This design was run with modified .lib files in place of the original ASAP7 PDK's. Gate delays, capacitances and power were changed (see the excerpt below), so these are not the results of the original ASAP7. The PDK's .lef, .gds and wire RC files are unchanged.

===== src/rtl/serial_adder_pkg.sv =====
// Shared definitions for the bit-serial adder/subtractor: FSM state
// encoding and the default operand width.
package serial_adder_pkg;

    localparam int DEFAULT_WIDTH = 8;

    typedef enum logic [1:0] {
        IDLE = 2'b00,
        RUN  = 2'b01,
        DONE = 2'b10
    } state_t;

endpackage


===== src/rtl/full_add_cell.sv =====
// One-bit full adder; the only arithmetic in the serial datapath.
module full_add_cell (
    input  logic a,
    input  logic b,
    input  logic ci,
    output logic s,
    output logic co
);

    assign s  = a ^ b ^ ci;
    assign co = (a & b) | (ci & (a ^ b));

endmodule


===== src/rtl/serial_adder.sv =====
// Bit-serial add/subtract, LSB first, one bit per clock through a single
// full-adder cell; results are published only when the last bit completes.
module serial_adder
    import serial_adder_pkg::*;
#(
    parameter int WIDTH = DEFAULT_WIDTH
) (
    input  logic             clk,
    input  logic             rst_n,
    input  logic             start,
    input  logic             sub,
    input  logic [WIDTH-1:0] X,
    input  logic [WIDTH-1:0] Y,
    input  logic             Cin,
    output logic             busy,
    output logic             done,
    output logic [WIDTH-1:0] Z,
    output logic             Cout,
    output logic             overflow
);

    localparam int CW = (WIDTH > 1) ? $clog2(WIDTH) : 1;

    state_t           state;
    logic [WIDTH-1:0] x_sr;
    logic [WIDTH-1:0] y_sr;
    logic [WIDTH-2:0] z_sr;
    logic             sub_r;
    logic             carry;
    logic [CW-1:0]    cnt;

    logic b_bit;
    logic s_bit;
    logic co_bit;
    logic last;

    // Subtraction is X + ~Y + 1: invert Y here, the +1 comes from the carry preload.
    assign b_bit = y_sr[0] ^ sub_r;
    assign last  = (cnt == CW'(WIDTH - 1));

    full_add_cell u_cell (
        .a  (x_sr[0]),
        .b  (b_bit),
        .ci (carry),
        .s  (s_bit),
        .co (co_bit)
    );

    // NOTE: every register here uses non-blocking assignment so all of them
    // update from the same pre-edge values, exactly like the flops they model.
    always_ff @(posedge clk or negedge rst_n) begin
        if (!rst_n) begin
            state    <= IDLE;
            x_sr     <= '0;
            y_sr     <= '0;
            z_sr     <= '0;
            sub_r    <= 1'b0;
            carry    <= 1'b0;
            cnt      <= '0;
            busy     <= 1'b0;
            done     <= 1'b0;
            Z        <= '0;
            Cout     <= 1'b0;
            overflow <= 1'b0;
        end else begin
            case (state)
                RUN: begin
                    x_sr  <= x_sr >> 1;
                    y_sr  <= y_sr >> 1;
                    z_sr  <= (z_sr >> 1) | ((WIDTH-1)'(s_bit) << (WIDTH - 2));
                    carry <= co_bit;
                    if (last) begin
                        // carry still holds the carry into the MSB on this cycle
                        Z        <= {s_bit, z_sr};
                        Cout     <= co_bit;
                        overflow <= carry ^ co_bit;
                        state    <= DONE;
                        busy     <= 1'b0;
                        done     <= 1'b1;
                    end else begin
                        cnt <= cnt + CW'(1);
                    end
                end
                default: begin
                    // IDLE and DONE both accept start; DONE -> RUN gives back-to-back ops.
                    done <= 1'b0;
                    if (start) begin
                        x_sr  <= X;
                        y_sr  <= Y;
                        sub_r <= sub;
                        carry <= sub | Cin;
                        cnt   <= '0;
                        busy  <= 1'b1;
                        state <= RUN;
                    end else begin
                        busy  <= 1'b0;
                        state <= IDLE;
                    end
                end
            endcase
        end
    end

endmodule

===== config.mk =====
export PLATFORM = asap7
export DESIGN_NAME = serial_adder
export DESIGN_NICKNAME = d
export VERILOG_FILES = /design/src/rtl/serial_adder_pkg.sv /design/src/rtl/full_add_cell.sv /design/src/rtl/serial_adder.sv
export SDC_FILE = /design/constraint.sdc
export NUM_CORES = 1
export LEC_CHECK = 0
export BUFFER_PORTS_ARGS = -buffer_cell BUFx4_ASAP7_75t_R
export CORE_ASPECT_RATIO = 0.6
export CORE_MARGIN = 1
export CORE_UTILIZATION = 35
export CORNER = TC
export CTS_BUF_LIST = BUFx8_ASAP7_75t_R
export DETAILED_ROUTE_END_ITERATION = 8
export SYNTH_ARGS = -nofsm -noshare
export SYNTH_HDL_FRONTEND = slang
export SYNTH_SLANG_ARGS = --single-unit
export TC_NLDM_LIB_FILES = /design/modified/asap7sc7p5t_AO_RVT_TT_nldm_211120.lib /design/modified/asap7sc7p5t_INVBUF_RVT_TT_nldm_220122.lib /design/modified/asap7sc7p5t_OA_RVT_TT_nldm_211120.lib /design/modified/asap7sc7p5t_SIMPLE_RVT_TT_nldm_211120.lib /design/modified/asap7sc7p5t_SEQ_RVT_TT_nldm_220123.lib

===== constraint.sdc =====
# times in ps, capacitances in fF
create_clock -name clk -period 180 [get_ports clk]
set_input_delay 18 -clock clk [delete_from_list [all_inputs] [get_ports clk]]
set_output_delay 18 -clock clk [all_outputs]
set_load 3 [all_outputs]

===== asap7_excerpts/config.mk =====
# Some lines of asap7/config.mk
# A value set with ?= is a default, which the design's own settings replace.
export DONT_USE_CELLS          = *x1p*_ASAP7* *xp*_ASAP7*
export DONT_USE_CELLS          += SDF* ICG*
export PLACE_DENSITY ?= 0.60
export MIN_ROUTING_LAYER       ?= M2
export MIN_CLK_ROUTING_LAYER   ?= M4
export MAX_ROUTING_LAYER       ?= M7

===== asap7_excerpts/tech.lef =====
# Some lines of asap7/lef/asap7_tech_1x_201209.lef
LAYER M1
  TYPE ROUTING ;
  DIRECTION VERTICAL ;
  PITCH 0.036 ;
  WIDTH 0.018 ;
END M1
LAYER M2
  TYPE ROUTING ;
  DIRECTION HORIZONTAL ;
  WIDTH 0.018 ;
  PITCH 0.045 0.036 ;
END M2
LAYER M3
  TYPE ROUTING ;
  DIRECTION VERTICAL ;
  PITCH 0.036 ;
  WIDTH 0.018 ;
END M3
LAYER M4
  TYPE ROUTING ;
  DIRECTION HORIZONTAL ;
  PITCH 0.048 ;
  WIDTH 0.024 ;
END M4
LAYER M5
  TYPE ROUTING ;
  DIRECTION VERTICAL ;
  PITCH 0.048 ;
  WIDTH 0.024 ;
END M5
LAYER M6
  TYPE ROUTING ;
  DIRECTION HORIZONTAL ;
  PITCH 0.064 ;
  WIDTH 0.032 ;
END M6
LAYER M7
  TYPE ROUTING ;
  DIRECTION VERTICAL ;
  PITCH 0.064 ;
  WIDTH 0.032 ;
  TYPE ROUTING ;
  DIRECTION VERTICAL ;
END M7
# Some lines of asap7/lef/asap7sc7p5t_28_R_1x_220121a.lef
SITE asap7sc7p5t
  CLASS CORE ;
  SIZE 0.054 BY 0.270 ;
END asap7sc7p5t

===== asap7_excerpts/setRC.tcl =====
# Some lines of asap7/setRC.tcl
# Resistance in kohm and capacitance in fF, per um of wire. Final timing uses extracted values instead.
set_layer_rc -layer M2 -resistance 4.62311E-02 -capacitance 1.84542E-01
set_layer_rc -layer M3 -resistance 3.63251E-02 -capacitance 1.53955E-01
set_layer_rc -layer M4 -resistance 2.03083E-02 -capacitance 1.89434E-01
set_layer_rc -layer M5 -resistance 1.93005E-02 -capacitance 1.71593E-01
set_layer_rc -layer M6 -resistance 1.18619E-02 -capacitance 1.76146E-01
set_layer_rc -layer M7 -resistance 1.25311E-02 -capacitance 1.47030E-01
set_wire_rc -signal -resistance 3.23151E-02 -capacitance 1.73323E-01
set_wire_rc -clock -resistance 5.13971E-02 -capacitance 1.44549E-01

===== asap7_excerpts/modified/cells.lib =====
/* modified .lib: these are not the original PDK's values */
/* Excerpt of the modified library that the flow read. Cells: for some kinds of gate, the type with
   the most total area after synthesis of the first run. It also covers part of the worst setup path
   after layout of the first run. Some of that path's arcs have their delay table, with only the
   index points near the path's slews and loads. Further tables are examples, with their first few
   index points only. Units and nominal conditions, the same in each file, are given once.
   Everything else is left out. */
/* /design/modified/asap7sc7p5t_AO_RVT_TT_nldm_211120.lib (modified) */
library (asap7sc7p5t_AO_RVT_TT_nldm_211120) {
  delay_model : table_lookup;
  capacitive_load_unit (1,ff);
  leakage_power_unit : "1pW";
  time_unit : "1ps";
  voltage_unit : "1V";
  nom_voltage : 0.7;
  lu_table_template (delay_template_7x7_x1) {
    variable_1 : input_net_transition;
    variable_2 : total_output_net_capacitance;
  }
  power_lut_template (power_template_7x7_x1) {
    variable_1 : input_transition_time;
    variable_2 : total_output_net_capacitance;
  }
  cell (AO221x1_ASAP7_75t_R) {
    area : 0.1458;
    leakage_power () {
      value : 204.283;
    }
    pin (Y) {
      direction : output;
      function : "(A1 * A2) + (B1 * B2) + (C)";
      timing () {
        related_pin : "A1";
        timing_sense : positive_unate;
        timing_type : combinational;
        cell_rise (delay_template_7x7_x1) {
          index_1 ("5, 10, 20");
          index_2 ("0.72, 1.44, 2.88");
          values ( \
            "15.745, 18.0849, 22.0969", \
            "16.6309, 18.9688, 22.9805", \
            "18.6373, 20.9806, 24.9813" \
          );
        }
      }
      internal_power () {
        related_pin : "C";
        when : "(!A1 * !A2 * !B1 * !B2)";
        rise_power (power_template_7x7_x1) {
          index_1 ("5, 10, 20");
          index_2 ("0.72, 1.44");
          values ( \
            "0.0653561, 0.067984", \
            "0.0637858, 0.066301", \
            "0.0607315, 0.0625172" \
          );
        }
      }
    }
    pin (A1) {
      direction : input;
      capacitance : 0.57573;
    }
    pin (A2) {
      direction : input;
      capacitance : 0.533879;
    }
    pin (B1) {
      direction : input;
      capacitance : 0.63176;
    }
    pin (B2) {
      direction : input;
      capacitance : 0.591644;
    }
    pin (C) {
      direction : input;
      capacitance : 0.587623;
    }
  }
}
/* /design/modified/asap7sc7p5t_INVBUF_RVT_TT_nldm_220122.lib (modified) */
library (asap7sc7p5t_INVBUF_RVT_TT_nldm_211120) {
  lu_table_template (delay_template_7x7_x1) {
    variable_1 : input_net_transition;
    variable_2 : total_output_net_capacitance;
  }
  cell (BUFx2_ASAP7_75t_R) {
    area : 0.0729;
    leakage_power () {
      value : 255.117;
    }
    pin (Y) {
      direction : output;
      function : "A";
    }
    pin (A) {
      direction : input;
      capacitance : 0.630449;
    }
  }
  cell (BUFx6f_ASAP7_75t_R) {
    area : 0.1458;
    pin (Y) {
      direction : output;
      function : "A";
      timing () {
        related_pin : "A";
        timing_sense : positive_unate;
        timing_type : combinational;
        cell_fall (delay_template_7x7_x1) {
          index_1 ("10, 20, 40");
          index_2 ("2.88, 5.76, 11.52");
          values ( \
            "15.3866, 17.3445, 20.6221", \
            "18.4965, 20.4266, 23.7046", \
            "23.7281, 25.754, 29.1459" \
          );
        }
      }
    }
    pin (A) {
      direction : input;
      capacitance : 1.41939;
    }
  }
  cell (INVx1_ASAP7_75t_R) {
    area : 0.04374;
    leakage_power () {
      value : 101.806;
    }
    pin (Y) {
      direction : output;
      function : "!A";
    }
    pin (A) {
      direction : input;
      capacitance : 0.582732;
    }
  }
  cell (INVx3_ASAP7_75t_R) {
    area : 0.0729;
    pin (Y) {
      direction : output;
      function : "!A";
      timing () {
        related_pin : "A";
        timing_sense : negative_unate;
        timing_type : combinational;
        cell_fall (delay_template_7x7_x1) {
          index_1 ("40, 80");
          index_2 ("1.44, 2.88, 5.76");
          values ( \
            "12.2098, 16.2648, 22.3889", \
            "15.7668, 21.4198, 29.9386" \
          );
        }
      }
    }
    pin (A) {
      direction : input;
      capacitance : 1.66085;
    }
  }
}
/* /design/modified/asap7sc7p5t_OA_RVT_TT_nldm_211120.lib (modified) */
library (asap7sc7p5t_OA_RVT_TT_nldm_211120) {
  lu_table_template (delay_template_7x7_x1) {
    variable_1 : input_net_transition;
    variable_2 : total_output_net_capacitance;
  }
  power_lut_template (power_template_7x7_x1) {
    variable_1 : input_transition_time;
    variable_2 : total_output_net_capacitance;
  }
  cell (OA21x2_ASAP7_75t_R) {
    area : 0.10206;
    leakage_power () {
      value : 332.527;
    }
    pin (Y) {
      direction : output;
      function : "(A1 * B) + (A2 * B)";
      timing () {
        related_pin : "A2";
        timing_sense : positive_unate;
        timing_type : combinational;
        cell_rise (delay_template_7x7_x1) {
          index_1 ("10, 20");
          index_2 ("1.44, 2.88, 5.76");
          values ( \
            "21.3001, 24.8637, 31.0329", \
            "24.3291, 27.9252, 34.0884" \
          );
        }
      }
      internal_power () {
        related_pin : "B";
        when : "(!A1 * A2)";
        rise_power (power_template_7x7_x1) {
          index_1 ("5, 10");
          index_2 ("1.44, 2.88");
          values ( \
            "0.135589, 0.142142", \
            "0.132699, 0.139053" \
          );
        }
      }
    }
    pin (A1) {
      direction : input;
      capacitance : 0.593512;
    }
    pin (A2) {
      direction : input;
      capacitance : 0.625833;
    }
    pin (B) {
      direction : input;
      capacitance : 0.61274;
    }
  }
}
/* /design/modified/asap7sc7p5t_SIMPLE_RVT_TT_nldm_211120.lib (modified) */
library (asap7sc7p5t_SIMPLE_RVT_TT_nldm_211120) {
  lu_table_template (delay_template_7x7_x1) {
    variable_1 : input_net_transition;
    variable_2 : total_output_net_capacitance;
  }
  cell (AND3x1_ASAP7_75t_R) {
    area : 0.08748;
    leakage_power () {
      value : 115.874;
    }
    pin (Y) {
      direction : output;
      function : "(A * B * C)";
      timing () {
        related_pin : "A";
        timing_sense : positive_unate;
        timing_type : combinational;
        cell_rise (delay_template_7x7_x1) {
          index_1 ("5, 10, 20");
          index_2 ("0.72, 1.44");
          values ( \
            "24.0935, 28.2542", \
            "25.5189, 29.7316", \
            "28.6716, 32.7632" \
          );
        }
      }
    }
    pin (A) {
      direction : input;
      capacitance : 0.518984;
    }
    pin (B) {
      direction : input;
      capacitance : 0.486653;
    }
    pin (C) {
      direction : input;
      capacitance : 0.486015;
    }
  }
  cell (FAx1_ASAP7_75t_R) {
    area : 0.20412;
    leakage_power () {
      value : 441.353;
    }
    pin (CON) {
      direction : output;
      function : "(!A * !B) + (!A * !CI) + (!B * !CI)";
      timing () {
        related_pin : "A";
        timing_sense : negative_unate;
        timing_type : combinational;
        cell_rise (delay_template_7x7_x1) {
          index_1 ("5, 10");
          index_2 ("0.72, 1.44");
          values ( \
            "12.629, 16.3337", \
            "13.681, 17.421" \
          );
        }
      }
    }
    pin (SN) {
      direction : output;
      function : "(A * B * !CI) + (A * !B * CI) + (!A * B * CI) + (!A * !B * !CI)";
    }
    pin (A) {
      direction : input;
      capacitance : 2.02793;
    }
    pin (B) {
      direction : input;
      capacitance : 2.21635;
    }
    pin (CI) {
      direction : input;
      capacitance : 1.65885;
    }
  }
  cell (NAND2x1_ASAP7_75t_R) {
    area : 0.08748;
    leakage_power () {
      value : 134.116;
    }
    pin (Y) {
      direction : output;
      function : "(!A) + (!B)";
      timing () {
        related_pin : "A";
        timing_sense : negative_unate;
        timing_type : combinational;
        cell_rise (delay_template_7x7_x1) {
          index_1 ("5, 10, 20");
          index_2 ("0.72, 1.44");
          values ( \
            "6.33003, 8.13819", \
            "7.37642, 9.24394", \
            "9.60793, 11.4402" \
          );
        }
      }
    }
    pin (A) {
      direction : input;
      capacitance : 1.12881;
    }
    pin (B) {
      direction : input;
      capacitance : 1.12898;
    }
  }
  cell (NOR2x1_ASAP7_75t_R) {
    area : 0.08748;
    leakage_power () {
      value : 123.915;
    }
    pin (Y) {
      direction : output;
      function : "(!A * !B)";
    }
    pin (A) {
      direction : input;
      capacitance : 0.991346;
    }
    pin (B) {
      direction : input;
      capacitance : 1.00701;
    }
  }
  cell (NOR3x1_ASAP7_75t_R) {
    area : 0.16038;
    pin (Y) {
      direction : output;
      function : "(!A * !B * !C)";
      timing () {
        related_pin : "C";
        timing_sense : negative_unate;
        timing_type : combinational;
        cell_rise (delay_template_7x7_x1) {
          index_1 ("5, 10, 20, 40");
          index_2 ("1.44, 2.88, 5.76");
          values ( \
            "12.0854, 16.7194, 25.9059", \
            "13.2829, 17.9265, 27.1318", \
            "15.2346, 19.8972, 29.1297", \
            "18.0223, 23.1255, 32.5636" \
          );
        }
      }
    }
    pin (A) {
      direction : input;
      capacitance : 1.30268;
    }
    pin (B) {
      direction : input;
      capacitance : 1.26543;
    }
    pin (C) {
      direction : input;
      capacitance : 1.22285;
    }
  }
  cell (OR4x1_ASAP7_75t_R) {
    area : 0.10206;
    leakage_power () {
      value : 122.581;
    }
    pin (Y) {
      direction : output;
      function : "(A) + (B) + (C) + (D)";
      timing () {
        related_pin : "A";
        timing_sense : positive_unate;
        timing_type : combinational;
        cell_rise (delay_template_7x7_x1) {
          index_1 ("5, 10, 20");
          index_2 ("0.72, 1.44");
          values ( \
            "13.0916, 16.0653", \
            "14.7357, 17.6953", \
            "17.5631, 20.5245" \
          );
        }
      }
    }
    pin (A) {
      direction : input;
      capacitance : 0.631946;
    }
    pin (B) {
      direction : input;
      capacitance : 0.584966;
    }
    pin (C) {
      direction : input;
      capacitance : 0.580644;
    }
    pin (D) {
      direction : input;
      capacitance : 0.601266;
    }
  }
  cell (TIEHIx1_ASAP7_75t_R) {
    area : 0.04374;
    leakage_power () {
      value : 1.66598;
    }
    pin (H) {
      direction : output;
      function : "1";
    }
  }
  cell (XOR2x2_ASAP7_75t_R) {
    area : 0.16038;
    leakage_power () {
      value : 308.691;
    }
    pin (Y) {
      direction : output;
      function : "(A * !B) + (!A * B)";
      timing () {
        related_pin : "A";
        timing_sense : positive_unate;
        timing_type : combinational;
        when : "!B";
        cell_rise (delay_template_7x7_x1) {
          index_1 ("5, 10, 20");
          index_2 ("1.44, 2.88");
          values ( \
            "18.3659, 21.4806", \
            "19.3276, 22.4403", \
            "21.111, 24.2091" \
          );
        }
      }
    }
    pin (A) {
      direction : input;
      capacitance : 0.810337;
    }
    pin (B) {
      direction : input;
      capacitance : 0.855387;
    }
  }
}
/* /design/modified/asap7sc7p5t_SEQ_RVT_TT_nldm_220123.lib (modified) */
library (asap7sc7p5t_SEQ_RVT_TT_nldm_220123) {
  lu_table_template (delay_template_7x7) {
    variable_1 : input_net_transition;
    variable_2 : total_output_net_capacitance;
  }
  power_lut_template (passive_power_template_7x1) {
    variable_1 : input_transition_time;
  }
  cell (DFFASRHQNx1_ASAP7_75t_R) {
    area : 0.37908;
    leakage_power () {
      value : 378.007;
    }
    pin (QN) {
      direction : output;
      function : "IQN";
      timing () {
        related_pin : "CLK";
        timing_sense : non_unate;
        timing_type : rising_edge;
        cell_rise (delay_template_7x7) {
          index_1 ("5, 10, 20");
          index_2 ("2.88, 5.76");
          values ( \
            "63.7016, 77.5265", \
            "65.3958, 79.2216", \
            "68.692, 82.5131" \
          );
        }
      }
    }
    pin (CLK) {
      direction : input;
      capacitance : 0.518447;
      internal_power () {
        when : "(!D * !RESETN * !SETN * !QN)";
        rise_power (passive_power_template_7x1) {
          index_1 ("5, 10");
          values ( \
            "0.160208, 0.158465" \
          );
        }
      }
    }
    pin (D) {
      direction : input;
      capacitance : 0.62908;
    }
    pin (RESETN) {
      direction : input;
      capacitance : 0.828565;
    }
    pin (SETN) {
      direction : input;
      capacitance : 1.20898;
    }
    ff (IQN,IQNN) {
      clear : "!SETN";
      clocked_on : "CLK";
      next_state : "!D";
      preset : "!RESETN";
    }
  }
}

Results with the modified .lib:
Cells and area after synthesis of the first run, for the excerpt's cell types
{"cell": "DFFASRHQNx1", "n": 40, "area_um2": 15.163}
{"cell": "OA21x2", "n": 33, "area_um2": 3.368}
{"cell": "AO221x1", "n": 14, "area_um2": 2.041}
{"cell": "INVx1", "n": 37, "area_um2": 1.618}
{"cell": "NOR2x1", "n": 15, "area_um2": 1.312}
{"cell": "OR4x1", "n": 10, "area_um2": 1.021}
{"cell": "BUFx2", "n": 8, "area_um2": 0.583}
{"cell": "XOR2x2", "n": 3, "area_um2": 0.481}
{"cell": "NAND2x1", "n": 4, "area_um2": 0.350}
{"cell": "FAx1", "n": 1, "area_um2": 0.204}
{"cell": "AND3x1", "n": 2, "area_um2": 0.175}
{"cell": "NOR3x1", "n": 1, "area_um2": 0.160}
{"cell": "INVx3", "n": 1, "area_um2": 0.073}
{"cell": "TIEHIx1", "n": 1, "area_um2": 0.044}
{"cell": "other types (11)", "n": 29, "area_um2": 2.989}
{"cell": "total", "n": 199, "area_um2": 29.583}

Worst setup path after layout of the first run, arc by arc
With extracted wires. A load is pins plus wire; the timer also models wire resistance, so a delay can differ from the table's value at that load.
{"block": "layout_launch", "path_type": "reg2reg", "launch_clock_arrival_ps": 42.4}
{"cell": "DFFASRHQNx1", "pins": "CLK to QN", "edges": "rise to rise", "input_wire_delay_ps": 0.0, "in_slew_ps": 14.3, "output_load_fF": 4.17, "cell_delay_ps": 72.9}
{"cell": "INVx3", "pins": "A to Y", "edges": "rise to fall", "input_wire_delay_ps": 0.3, "in_slew_ps": 50.7, "output_load_fF": 3.15, "cell_delay_ps": 18.2}
{"cell": "BUFx6f", "pins": "A to Y", "edges": "fall to fall", "input_wire_delay_ps": 0.1, "in_slew_ps": 20.7, "output_load_fF": 6.07, "cell_delay_ps": 20.6}
{"cell": "NOR3x1", "pins": "C to Y", "edges": "fall to rise", "input_wire_delay_ps": 0.4, "in_slew_ps": 10.6, "output_load_fF": 2.48, "cell_delay_ps": 16.7}
{"cell": "BUFx3", "pins": "A to Y", "edges": "rise to rise", "input_wire_delay_ps": 0.1, "in_slew_ps": 26.0, "output_load_fF": 5.89, "cell_delay_ps": 24.6}
{"cell": "OA21x2", "pins": "A2 to Y", "edges": "rise to rise", "input_wire_delay_ps": 1.1, "in_slew_ps": 19.7, "output_load_fF": 0.77, "cell_delay_ps": 22.6}
{"block": "layout_capture", "arrival_ps": 219.9, "required_time_ps": 205.5, "path_slack_ps": -14.4}

Results with the modified .lib:
==> flow_metrics.env, run 1 <==
export IMPL_gp_congestion=0.508
export IMPL_hp_class="input pin to async pin"
export IMPL_layout_nets=321
export IMPL_fmax_ghz=5.14
export IMPL_post_dp_hpwl_um=404
export IMPL_cp_arrival_ps=220
export IMPL_synth_flop_cell="DFFASRHQNx1"
export IMPL_period_share=1.08
export IMPL_syn_area_per_cell_um2=0.149
export IMPL_wl_per_cell_um=1.72
export IMPL_n_antenna_cell=0
export IMPL_die_x_um=13.9
export IMPL_drtIter0Drc=125
export IMPL_fin_crit_ps=194
export IMPL_wirelength_um=607
export IMPL_outcome="finished with violations"
export IMPL_tritoncts="built"
export IMPL_drcViolationCount=0
export IMPL_grt_pass1_vias=1965
export IMPL_clockBufferDepth=2
export IMPL_power_mw=1.42
export IMPL_worstPathCellList="INVx3 > BUFx6f > NOR3x1 > BUFx3 > OA21x2"
export IMPL_num_fill_cells=429
export IMPL_cp_top_family="flip-flops"
export IMPL_via_count=2144
export IMPL_seqCellArea_um2=15.2
export IMPL_cts_sinks=40
export IMPL_synth_comb_area_leader="compound AO/OA/AOI/OAI gates"
export IMPL_synth_cell_types=25
export IMPL_synth_fa_ha_area_frac=0.00690
export IMPL_maxCapViolCount=0
export IMPL_gr_total_overflow=0
export IMPL_die_area_um2=126
export IMPL_cts_buffers=5
export IMPL_slew_headroom=0.650
export IMPL_violations="hold timing, setup timing"
export IMPL_critPathSlowestCell="DFFASRHQNx1"
export IMPL_ir_worst_vdd_uv=7360
export IMPL_die_h_um=9.12
export IMPL_syn2layout_area_growth_pct=35.9
export IMPL_rsz0062_at_grt="yes"
export IMPL_setup_viol=26
export IMPL_critPathLaunchType="register"
export IMPL_multi_input_area_um2=11.5
export IMPL_place_inst=330
export IMPL_track_usage=0.0602
export IMPL_ant_nets=0
export IMPL_grt_max_degree=41
export IMPL_portBuffers=32
export IMPL_cts_root_buf="BUFx8"
export IMPL_max_slew_worst_pin_slew_ps=112
export IMPL_async_flop_share=1.00
export IMPL_path_buf_inv=3
export IMPL_synth_compound_area_frac=0.248
export IMPL_synth_xor_area_share=0.0163
export IMPL_ys_warn_count=1
export IMPL_slew_viol_final=0
export IMPL_skew_ps=2.18
export IMPL_p_per_area_nw_per_um2=35400
export IMPL_clock_latency_ps=42
export IMPL_pin_count=33
export IMPL_crit_required_ps=206
export IMPL_slowest_delay_ps=73
export IMPL_dp_slack_ps=-14.8
export IMPL_p_leak_nw=52.3
export IMPL_start_util=0.356
export IMPL_firstDrtPassIters=4
export IMPL_coreArea_um2=83.0
export IMPL_synthSimpleGateAreaFrac=0.114
export IMPL_grt_pass1_wl_um=954
export IMPL_finalHoldViolations=1
export IMPL_crit_type="register to register"
export IMPL_holdWs_ps=-1.51
export IMPL_fin_util=0.484
export IMPL_viasPerCell=6.09
export IMPL_synth_area_um2=29.6
export IMPL_syn_inst=199
export IMPL_fp_row_count=26
export IMPL_worstSetupEndpointType="register"
export IMPL_fin_ws_ps=-14.4
export IMPL_synth_seq_cells=40
export IMPL_instances_no_fill=352
export IMPL_cts_htree_levels=2
export IMPL_critPathMaxFanout=7
export IMPL_yosysSeqAreaShare=0.513
export IMPL_drive_above_1_share=0.403
export IMPL_clk_pin_slew_worst_paths_ps=14
-- timing repair --
action	in CTS	in global routing
pin swaps	5	5
setup buffers	7	4
hold buffers	1	0
hold endpoints to repair	40	0
setup endpoints to repair	34	41
gates resized for setup	10	13
gates cloned	1	2
-- registers in the layout, summed over array words and instances (netlist names) --
signal	count
overflow	1
x_sr	8
state	2
cnt	3
sub_r	1
Z	8
z_sr	7
y_sr	8
Cout	1
carry	1
-- final cells by class --
class / instances / area share
sequential: 40 / 0.377
multi-input combinational: 104 / 0.285
timing repair buffer: 68 / 0.183
inverter: 40 / 0.0453
tie: 40 / 0.0435
tap: 52 / 0.0377
clock buffer: 6 / 0.0261
clock inverter: 2 / 0.00218
-- layer usage --
metal  vias up  GRT usage  wire length [µm]
M6           0          0                 0
M4          23     0.0262                66
M1         823          -                 -
M7           -          0                 0
M2        1176      0.157               270
M5           0     0.0219                20
M3         122     0.0949               249
-- worst reg2reg max path, stage delays in order (launching register included) --
cell	delay, ps
DFFASRHQNx1	73
INVx3	18
BUFx6f	21
NOR3x1	17
BUFx3	25
OA21x2	24
-- power by group --
group,switching (mW),internal [mW]
Sequential,0.0659,0.276
Combinational,0.414,0.454
Clock,0.0965,0.118
Total,0.576,0.848
-- kinds of logic (layout without fill, tap and decap cells) --
logic type / after synthesis / in the layout
xor gates and xnor gates: 3 / 3
other: 1 / 40
adders and majority gates: 1 / 1
AOI/OAI and AO/OA: 64 / 64
buffers and inverters: 54 / 116
DFF: 40 / 40
and+or+nand+nor: 36 / 36
-- cell usage in the layout (no fill, tap or decap), drive strengths merged --
cell type and instances:
OR2 1, NAND2 4, OA31 1, OA21 33, OAI21 1, AO21 9
NOR3 1, OR3 3, BUF 74, AO31 1, DFFASRHQN 40, AO221 14
XOR2 3, NOR2 15, AOI21 1, AND3 2, FA 1, OR4 10
OA211 4, TIEHI 40, INV 42
-- Yosys cell counts, drive strengths merged, types with 2 or more instances --
cell / count / share of area
NOR2: 15 / 0.044
OA21: 33 / 0.11
DFFASRHQN: 40 / 0.51
AO21: 9 / 0.027
BUF: 14 / 0.039
NAND2: 4 / 0.012
XOR2: 3 / 0.016
OR3: 3 / 0.0089
OR4: 10 / 0.034
AND3: 2 / 0.0059
OA211: 4 / 0.016
AO221: 14 / 0.069
INV: 40 / 0.061
-- stage by stage --
stage | hold WS [ps] | cell area, µm² | TNS (ps)
2_1_floorplan | -2.74 | 31.5 | -450
3_3_place_gp | 37.8 | 37.1 | -73.2
3_5_place_dp | 37.5 | 37.1 | -102
4_1_cts | 3.90 | 39.4 | -182
5_1_grt | 0.930 | 40.2 | -309
6_report | -1.51 | 40.2 | -189
-- final timing paths --
| kind | start | to | slack, ps | cells past startpoint |
|---|---|---|---|---|
| max | state[1]$_DFFE_PN0P_ | Z[6]$_DFFE_PN0P_ | -14 | 5 |
| min | rst_n | Z[6]$_DFFE_PN0P_ | -2 | 2 |
| max reg2reg | state[1]$_DFFE_PN0P_ | Z[6]$_DFFE_PN0P_ | -14 | 5 |
| min reg2reg | sub_r$_DFFE_PN0P_ | sub_r$_DFFE_PN0P_ | 67 | 2 |
| max in group asynchronous | rst_n | Z[2]$_DFFE_PN0P_ | 146 | 2 |
| min in group clk | Y[6] | y_sr[6]$_DFFE_PN0P_ | 8 | 3 |
No activity file was read; power rests on OpenSTA's default activity.
==> run 2, diff against run 1 <==
==> constraint.sdc (replaced) <==
# times in ps, capacitances in fF
create_clock -name clk -period 180 [get_ports clk]
set_input_delay 9 -clock clk [delete_from_list [all_inputs] [get_ports clk]]
set_output_delay 9 -clock clk [all_outputs]
set_load 3 [all_outputs]
Results with the modified .lib:
==> flow_metrics.env, run 2 (same netlist as run 1, synthesis figures left out) <==
export IMPL_outcome="finished with violations"
export IMPL_violations="setup timing"
export IMPL_grt_max_degree=41
export IMPL_grt_busiest_layer="M2"
export IMPL_final_area_um2=41.3
export IMPL_pin_count=33
export IMPL_rsz0062_at_grt="yes"
export IMPL_die_h_um=9.12
export IMPL_grt_pass1_vias=2042
export IMPL_reg_top3="Z x8, x_sr x8, y_sr x8"
export IMPL_m4_usage=0.0259
export IMPL_die_x_um=13.9
export IMPL_wirelength_um=616
export IMPL_clock_latency_ps=43
export IMPL_drcViolationCount=0
export IMPL_wl_m4_um=62
export IMPL_gr_total_overflow=0
export IMPL_cts_htree_levels=2
export IMPL_critPathMaxFanout=7
export IMPL_syn2layout_area_growth_pct=39.6
export IMPL_post_dp_hpwl_um=415
export IMPL_maxCapViolCount=0
export IMPL_layout_nets=332
export IMPL_cp_arrival_ps=230
export IMPL_fin_crit_ps=193
export IMPL_placed_cell_area_um2=37.5
export IMPL_crit_type="register to register"
export IMPL_cts_buffers=5
export IMPL_track_usage=0.0622
export IMPL_place_inst=332
export IMPL_grt_use_m3=0.0981
export IMPL_fp_row_count=26
export IMPL_grt_pass1_wl_um=991
export IMPL_tritoncts="built"
export IMPL_wl_per_cell_um=1.70
export IMPL_drive_above_1_share=0.431
export IMPL_ir_worst_vdd_uv=6970
export IMPL_n_antenna_cell=0
export IMPL_cts_root_buf="BUFx8"
export IMPL_m2_length_um=277
export IMPL_grtUsagem2=0.161
export IMPL_worstSetupEndpointType="register"
export IMPL_crit_required_ps=217
export IMPL_fin_util=0.498
export IMPL_via_count=2198
export IMPL_hp_class="input pin to register"
export IMPL_ant_nets=0
export IMPL_start_util=0.356
export IMPL_final_cell_mix="DFFASRHQNx1 (40), TIEHIx1 (40), INVx1 (39)"
export IMPL_critPathLaunchType="register"
export IMPL_clk_pin_slew_worst_paths_ps=15
export IMPL_viasPerCell=6.06
export IMPL_instances_no_fill=363
export IMPL_firstDrtPassIters=3
export IMPL_p_leak_nw=54.5
export IMPL_portBuffers=32
export IMPL_p_per_area_nw_per_um2=34700
export IMPL_period_share=1.07
export IMPL_coreArea_um2=83.0
export IMPL_finalHoldViolations=0
export IMPL_cts_sinks=40
export IMPL_drtIter0Drc=71
export IMPL_setup_viol=28
export IMPL_slew_headroom=0.459
export IMPL_gp_congestion=0.516
export IMPL_clockBufferDepth=2
export IMPL_skew_ps=2.52
export IMPL_max_slew_worst_pin_slew_ps=173
export IMPL_fin_ws_ps=-13.4
export IMPL_slew_viol_final=0
export IMPL_die_area_um2=126
export IMPL_route_m3_wl_um=255
export IMPL_fmax_ghz=5.17
[run 2: final cells by class]
cell class / instances / area (µm²)
tie cells: 40 / 1.75
flip-flops and latches: 40 / 15.2
repair buffers: 79 / 8.31
multi-input cells: 104 / 11.6
clock buffers: 6 / 1.05
clock inverters: 2 / 0.0875
well taps: 52 / 1.52
inverters: 40 / 1.82
fillers: 435 / 41.7
[run 2: final timing paths]
kind                                          from              endpoint  slack (ps)  cells past startpoint
worst max-delay path            cnt[2]$_DFFE_PN0P_  overflow$_DFFE_PN0P_         -13                      4
min in group asynchronous                    rst_n      Z[5]$_DFFE_PN0P_          27                      3
max in group asynchronous                    rst_n  state[0]$_DFFE_PN0P_         115                      3
worst min register to register   sub_r$_DFFE_PN0P_     sub_r$_DFFE_PN0P_          68                      2
worst min-delay path                          X[4]   x_sr[4]$_DFFE_PN0P_           1                      3
worst max register to register  cnt[2]$_DFFE_PN0P_  overflow$_DFFE_PN0P_         -13                      4
[run 2: routing by layer]
layer  vias to the layer above  part of all wire
M4                          23              0.10
M7                           -                 0
M2                        1212              0.45
M1                         844                 -
M6                           0                 0
M3                         119              0.41
M5                           0             0.034
[run 2: per-stage QoR]
step                setup TNS [ps]  hold WS (ps)  setup WS, ps  total power, mW
detailed placement            -112          28.4         -14.2             1.13
finish                        -133          1.05         -13.4             1.43
floorplan                     -450         -11.7         -18.4            0.923
global route                  -244         0.432         -17.5             1.50
global placement             -86.2          28.4         -13.4             1.13
CTS                           -113         0.165         -13.3             1.41
[run 2: power by group]
| part | switching, mW | internal, mW |
|---|---|---|
| clock | 0.0966 | 0.118 |
| combinational | 0.417 | 0.460 |
| sequential | 0.0652 | 0.276 |
[run 2: worst max-delay path, cell delays in order (launching register included)]
cell and delay, ps:
DFFASRHQNx1 63, OR3x2 47, BUFx6f 22, OR4x1 36, OA21x2 18
[run 2: repair_timing]
| item | CTS | global route |
|---|---|---|
| resized for setup | 8 | 9 |
| pin swaps | 6 | 6 |
| endpoints found under the setup margin | 25 | 34 |
| hold buffers | 11 | 3 |
| setup buffers | 6 | 1 |
| endpoints found under the hold margin | 49 | 3 |
| gates cloned | 0 | 2 |
==> run 3, diff against run 2 <==
--- a/config.mk
+++ b/config.mk
@@ -6,8 +6,7 @@
 export NUM_CORES = 1
 export LEC_CHECK = 0
 export BUFFER_PORTS_ARGS = -buffer_cell BUFx4_ASAP7_75t_R
-export CORE_ASPECT_RATIO = 0.6
-export CORE_MARGIN = 1
+export CORE_MARGIN = 0.5
 export CORE_UTILIZATION = 35
 export CORNER = TC
 export CTS_BUF_LIST = BUFx8_ASAP7_75t_R
Results with the modified .lib:
==> flow_metrics.env, run 3 (same netlist as run 1, synthesis figures left out) <==
export IMPL_outcome="finished with violations"
export IMPL_violations="setup timing"
export IMPL_reg2reg_setup_slack_ps=-15
export IMPL_p_leak_nw=53.1
export IMPL_fin_crit_ps=195
export IMPL_crit_end="Z[7]$_DFFE_PN0P_"
export IMPL_fin_util=0.502
export IMPL_cts_buffers=5
export IMPL_slew_headroom=0.449
export IMPL_cts_sinks=40
export IMPL_clockBufferDepth=2
export IMPL_ant_nets=0
export IMPL_p_per_area_nw_per_um2=34300
export IMPL_r2r_end="Z[7]$_DFFE_PN0P_"
export IMPL_post_dp_hpwl_um=385
export IMPL_grt_pass1_vias=1977
export IMPL_critPathMaxFanout=2
export IMPL_power_mw=1.40
export IMPL_grt_pass1_wl_um=911
export IMPL_cp_arrival_ps=231
export IMPL_final_area_um2=40.8
export IMPL_wl_per_cell_um=1.54
export IMPL_tritoncts="built"
export IMPL_firstDrtPassIters=3
export IMPL_ir_worst_vdd_uv=7600
export IMPL_fp_row_count=33
export IMPL_slowest_delay_ps=63
export IMPL_holdWs_ps=0.399
export IMPL_max_slew_worst_pin_slew_ps=176
export IMPL_cts_htree_levels=2
export IMPL_portBuffers=32
export IMPL_hp_class="input pin to register"
export IMPL_start_util=0.364
export IMPL_track_usage=0.0712
export IMPL_fin_ws_ps=-14.8
export IMPL_timing_setup_tns_ps=-269
export IMPL_worstSetupEndpointType="register"
export IMPL_startpoint="y_sr[0]$_DFFE_PN0P_"
export IMPL_clk_pin_slew_worst_paths_ps=14
export IMPL_setup_viol=37
export IMPL_num_fill_cells=433
export IMPL_dp_slack_ps=-16.2
export IMPL_reg_top3="Z x8, x_sr x8, y_sr x8"
export IMPL_wirelength_um=568
export IMPL_crit_type="register to register"
export IMPL_die_area_um2=104
export IMPL_finalHoldViolations=0
export IMPL_viasPerCell=5.93
export IMPL_crit_required_ps=216
export IMPL_gr_total_overflow=0
export IMPL_fmax_ghz=5.13
export IMPL_clock_latency_ps=42
export IMPL_drcViolationCount=0
export IMPL_layout_nets=325
export IMPL_rsz0062_at_grt="yes"
export IMPL_drive_above_1_share=0.413
export IMPL_grt_max_degree=41
export IMPL_die_h_um=10.2
export IMPL_critPathSlowestCell="DFFASRHQNx1"
export IMPL_maxCapViolCount=0
export IMPL_syn2layout_area_growth_pct=38.0
export IMPL_slew_viol_final=0
export IMPL_coreArea_um2=81.3
export IMPL_instances_no_fill=369
export IMPL_cts_root_buf="BUFx8"
export IMPL_skew_ps=2.79
export IMPL_worstPathCellList="XOR2x2 > FAx1 > INVx1 > OR4x1 > OA21x2"
export IMPL_drtIter0Drc=81
export IMPL_final_cell_mix="DFFASRHQNx1 (40), TIEHIx1 (40), INVx1 (38)"
export IMPL_n_antenna_cell=0
export IMPL_pin_count=33
export IMPL_critPathLaunchType="register"
export IMPL_regToRegStartpoint="y_sr[0]$_DFFE_PN0P_"
export IMPL_period_share=1.08
export IMPL_gp_congestion=0.500
export IMPL_placed_cell_area_um2=37.6
export IMPL_place_inst=343
export IMPL_die_x_um=10.2
export IMPL_via_count=2189
export IMPL_ff2ff_path_depth=5
-- run 3: worst min-delay path by stage --
stage,startpoint,end,cells after the start
final,Y[3],y_sr[3]$_DFFE_PN0P_,3
after global routing,Y[1],y_sr[1]$_DFFE_PN0P_,3
after CTS,Y[2],y_sr[2]$_DFFE_PN0P_,3
after detailed placement,rst_n,Z[0]$_DFFE_PN0P_,1
after global placement,rst_n,Z[0]$_DFFE_PN0P_,1
after floorplan,rst_n,Cout$_DFFE_PN0P_,0
-- run 3: critical path: cells and delay by family, from the launching register on --
| kind | cells | cell delay, ps |
|---|---|---|
| flops | 1 | 63 |
| xor+xnor | 1 | 33 |
| simple gates | 1 | 33 |
| fa+ha+maj | 1 | 26 |
| compound gates | 1 | 18 |
| buf+inv | 1 | 15 |
-- run 3: area by class of cell --
cell class                      count  area [µm²]  area share
Tap cell                           66        1.92      0.0471
Inverter                           40        1.82      0.0446
Sequential cell                    40        15.2       0.371
Clock inverter                      2       0.117     0.00286
Timing Repair Buffer               72        7.71       0.189
Tie cell                           40        1.75      0.0429
Clock buffer                        5       0.875      0.0214
Multi-Input combinational cell    104        11.5       0.281
-- run 3: per-layer routing --
metal / GRT usage / up-vias / wire length, µm
M1: - / 830 / -
M2: 0.173 / 1242 / 238
M3: 0.137 / 89 / 279
M4: 0.0174 / 28 / 30
M5: 0.0222 / 0 / 19
M6: 0 / 0 / 0
M7: 0 / - / 0
-- run 3: report_power, final --
group / switching, mW / internal [mW]
sequential: 0.0651 / 0.276
combinational: 0.411 / 0.457
clock: 0.0927 / 0.0999
-- run 3: repair_timing --
item | 4_1_cts | 5_1_grt
cloned | 1 | 2
pin swaps | 8 | 6
resized for setup | 7 | 13
setup buffers | 5 | 5
hold buffers | 2 | 4
endpoints found under the hold margin | 40 | 4
setup endpoints to repair | 22 | 38
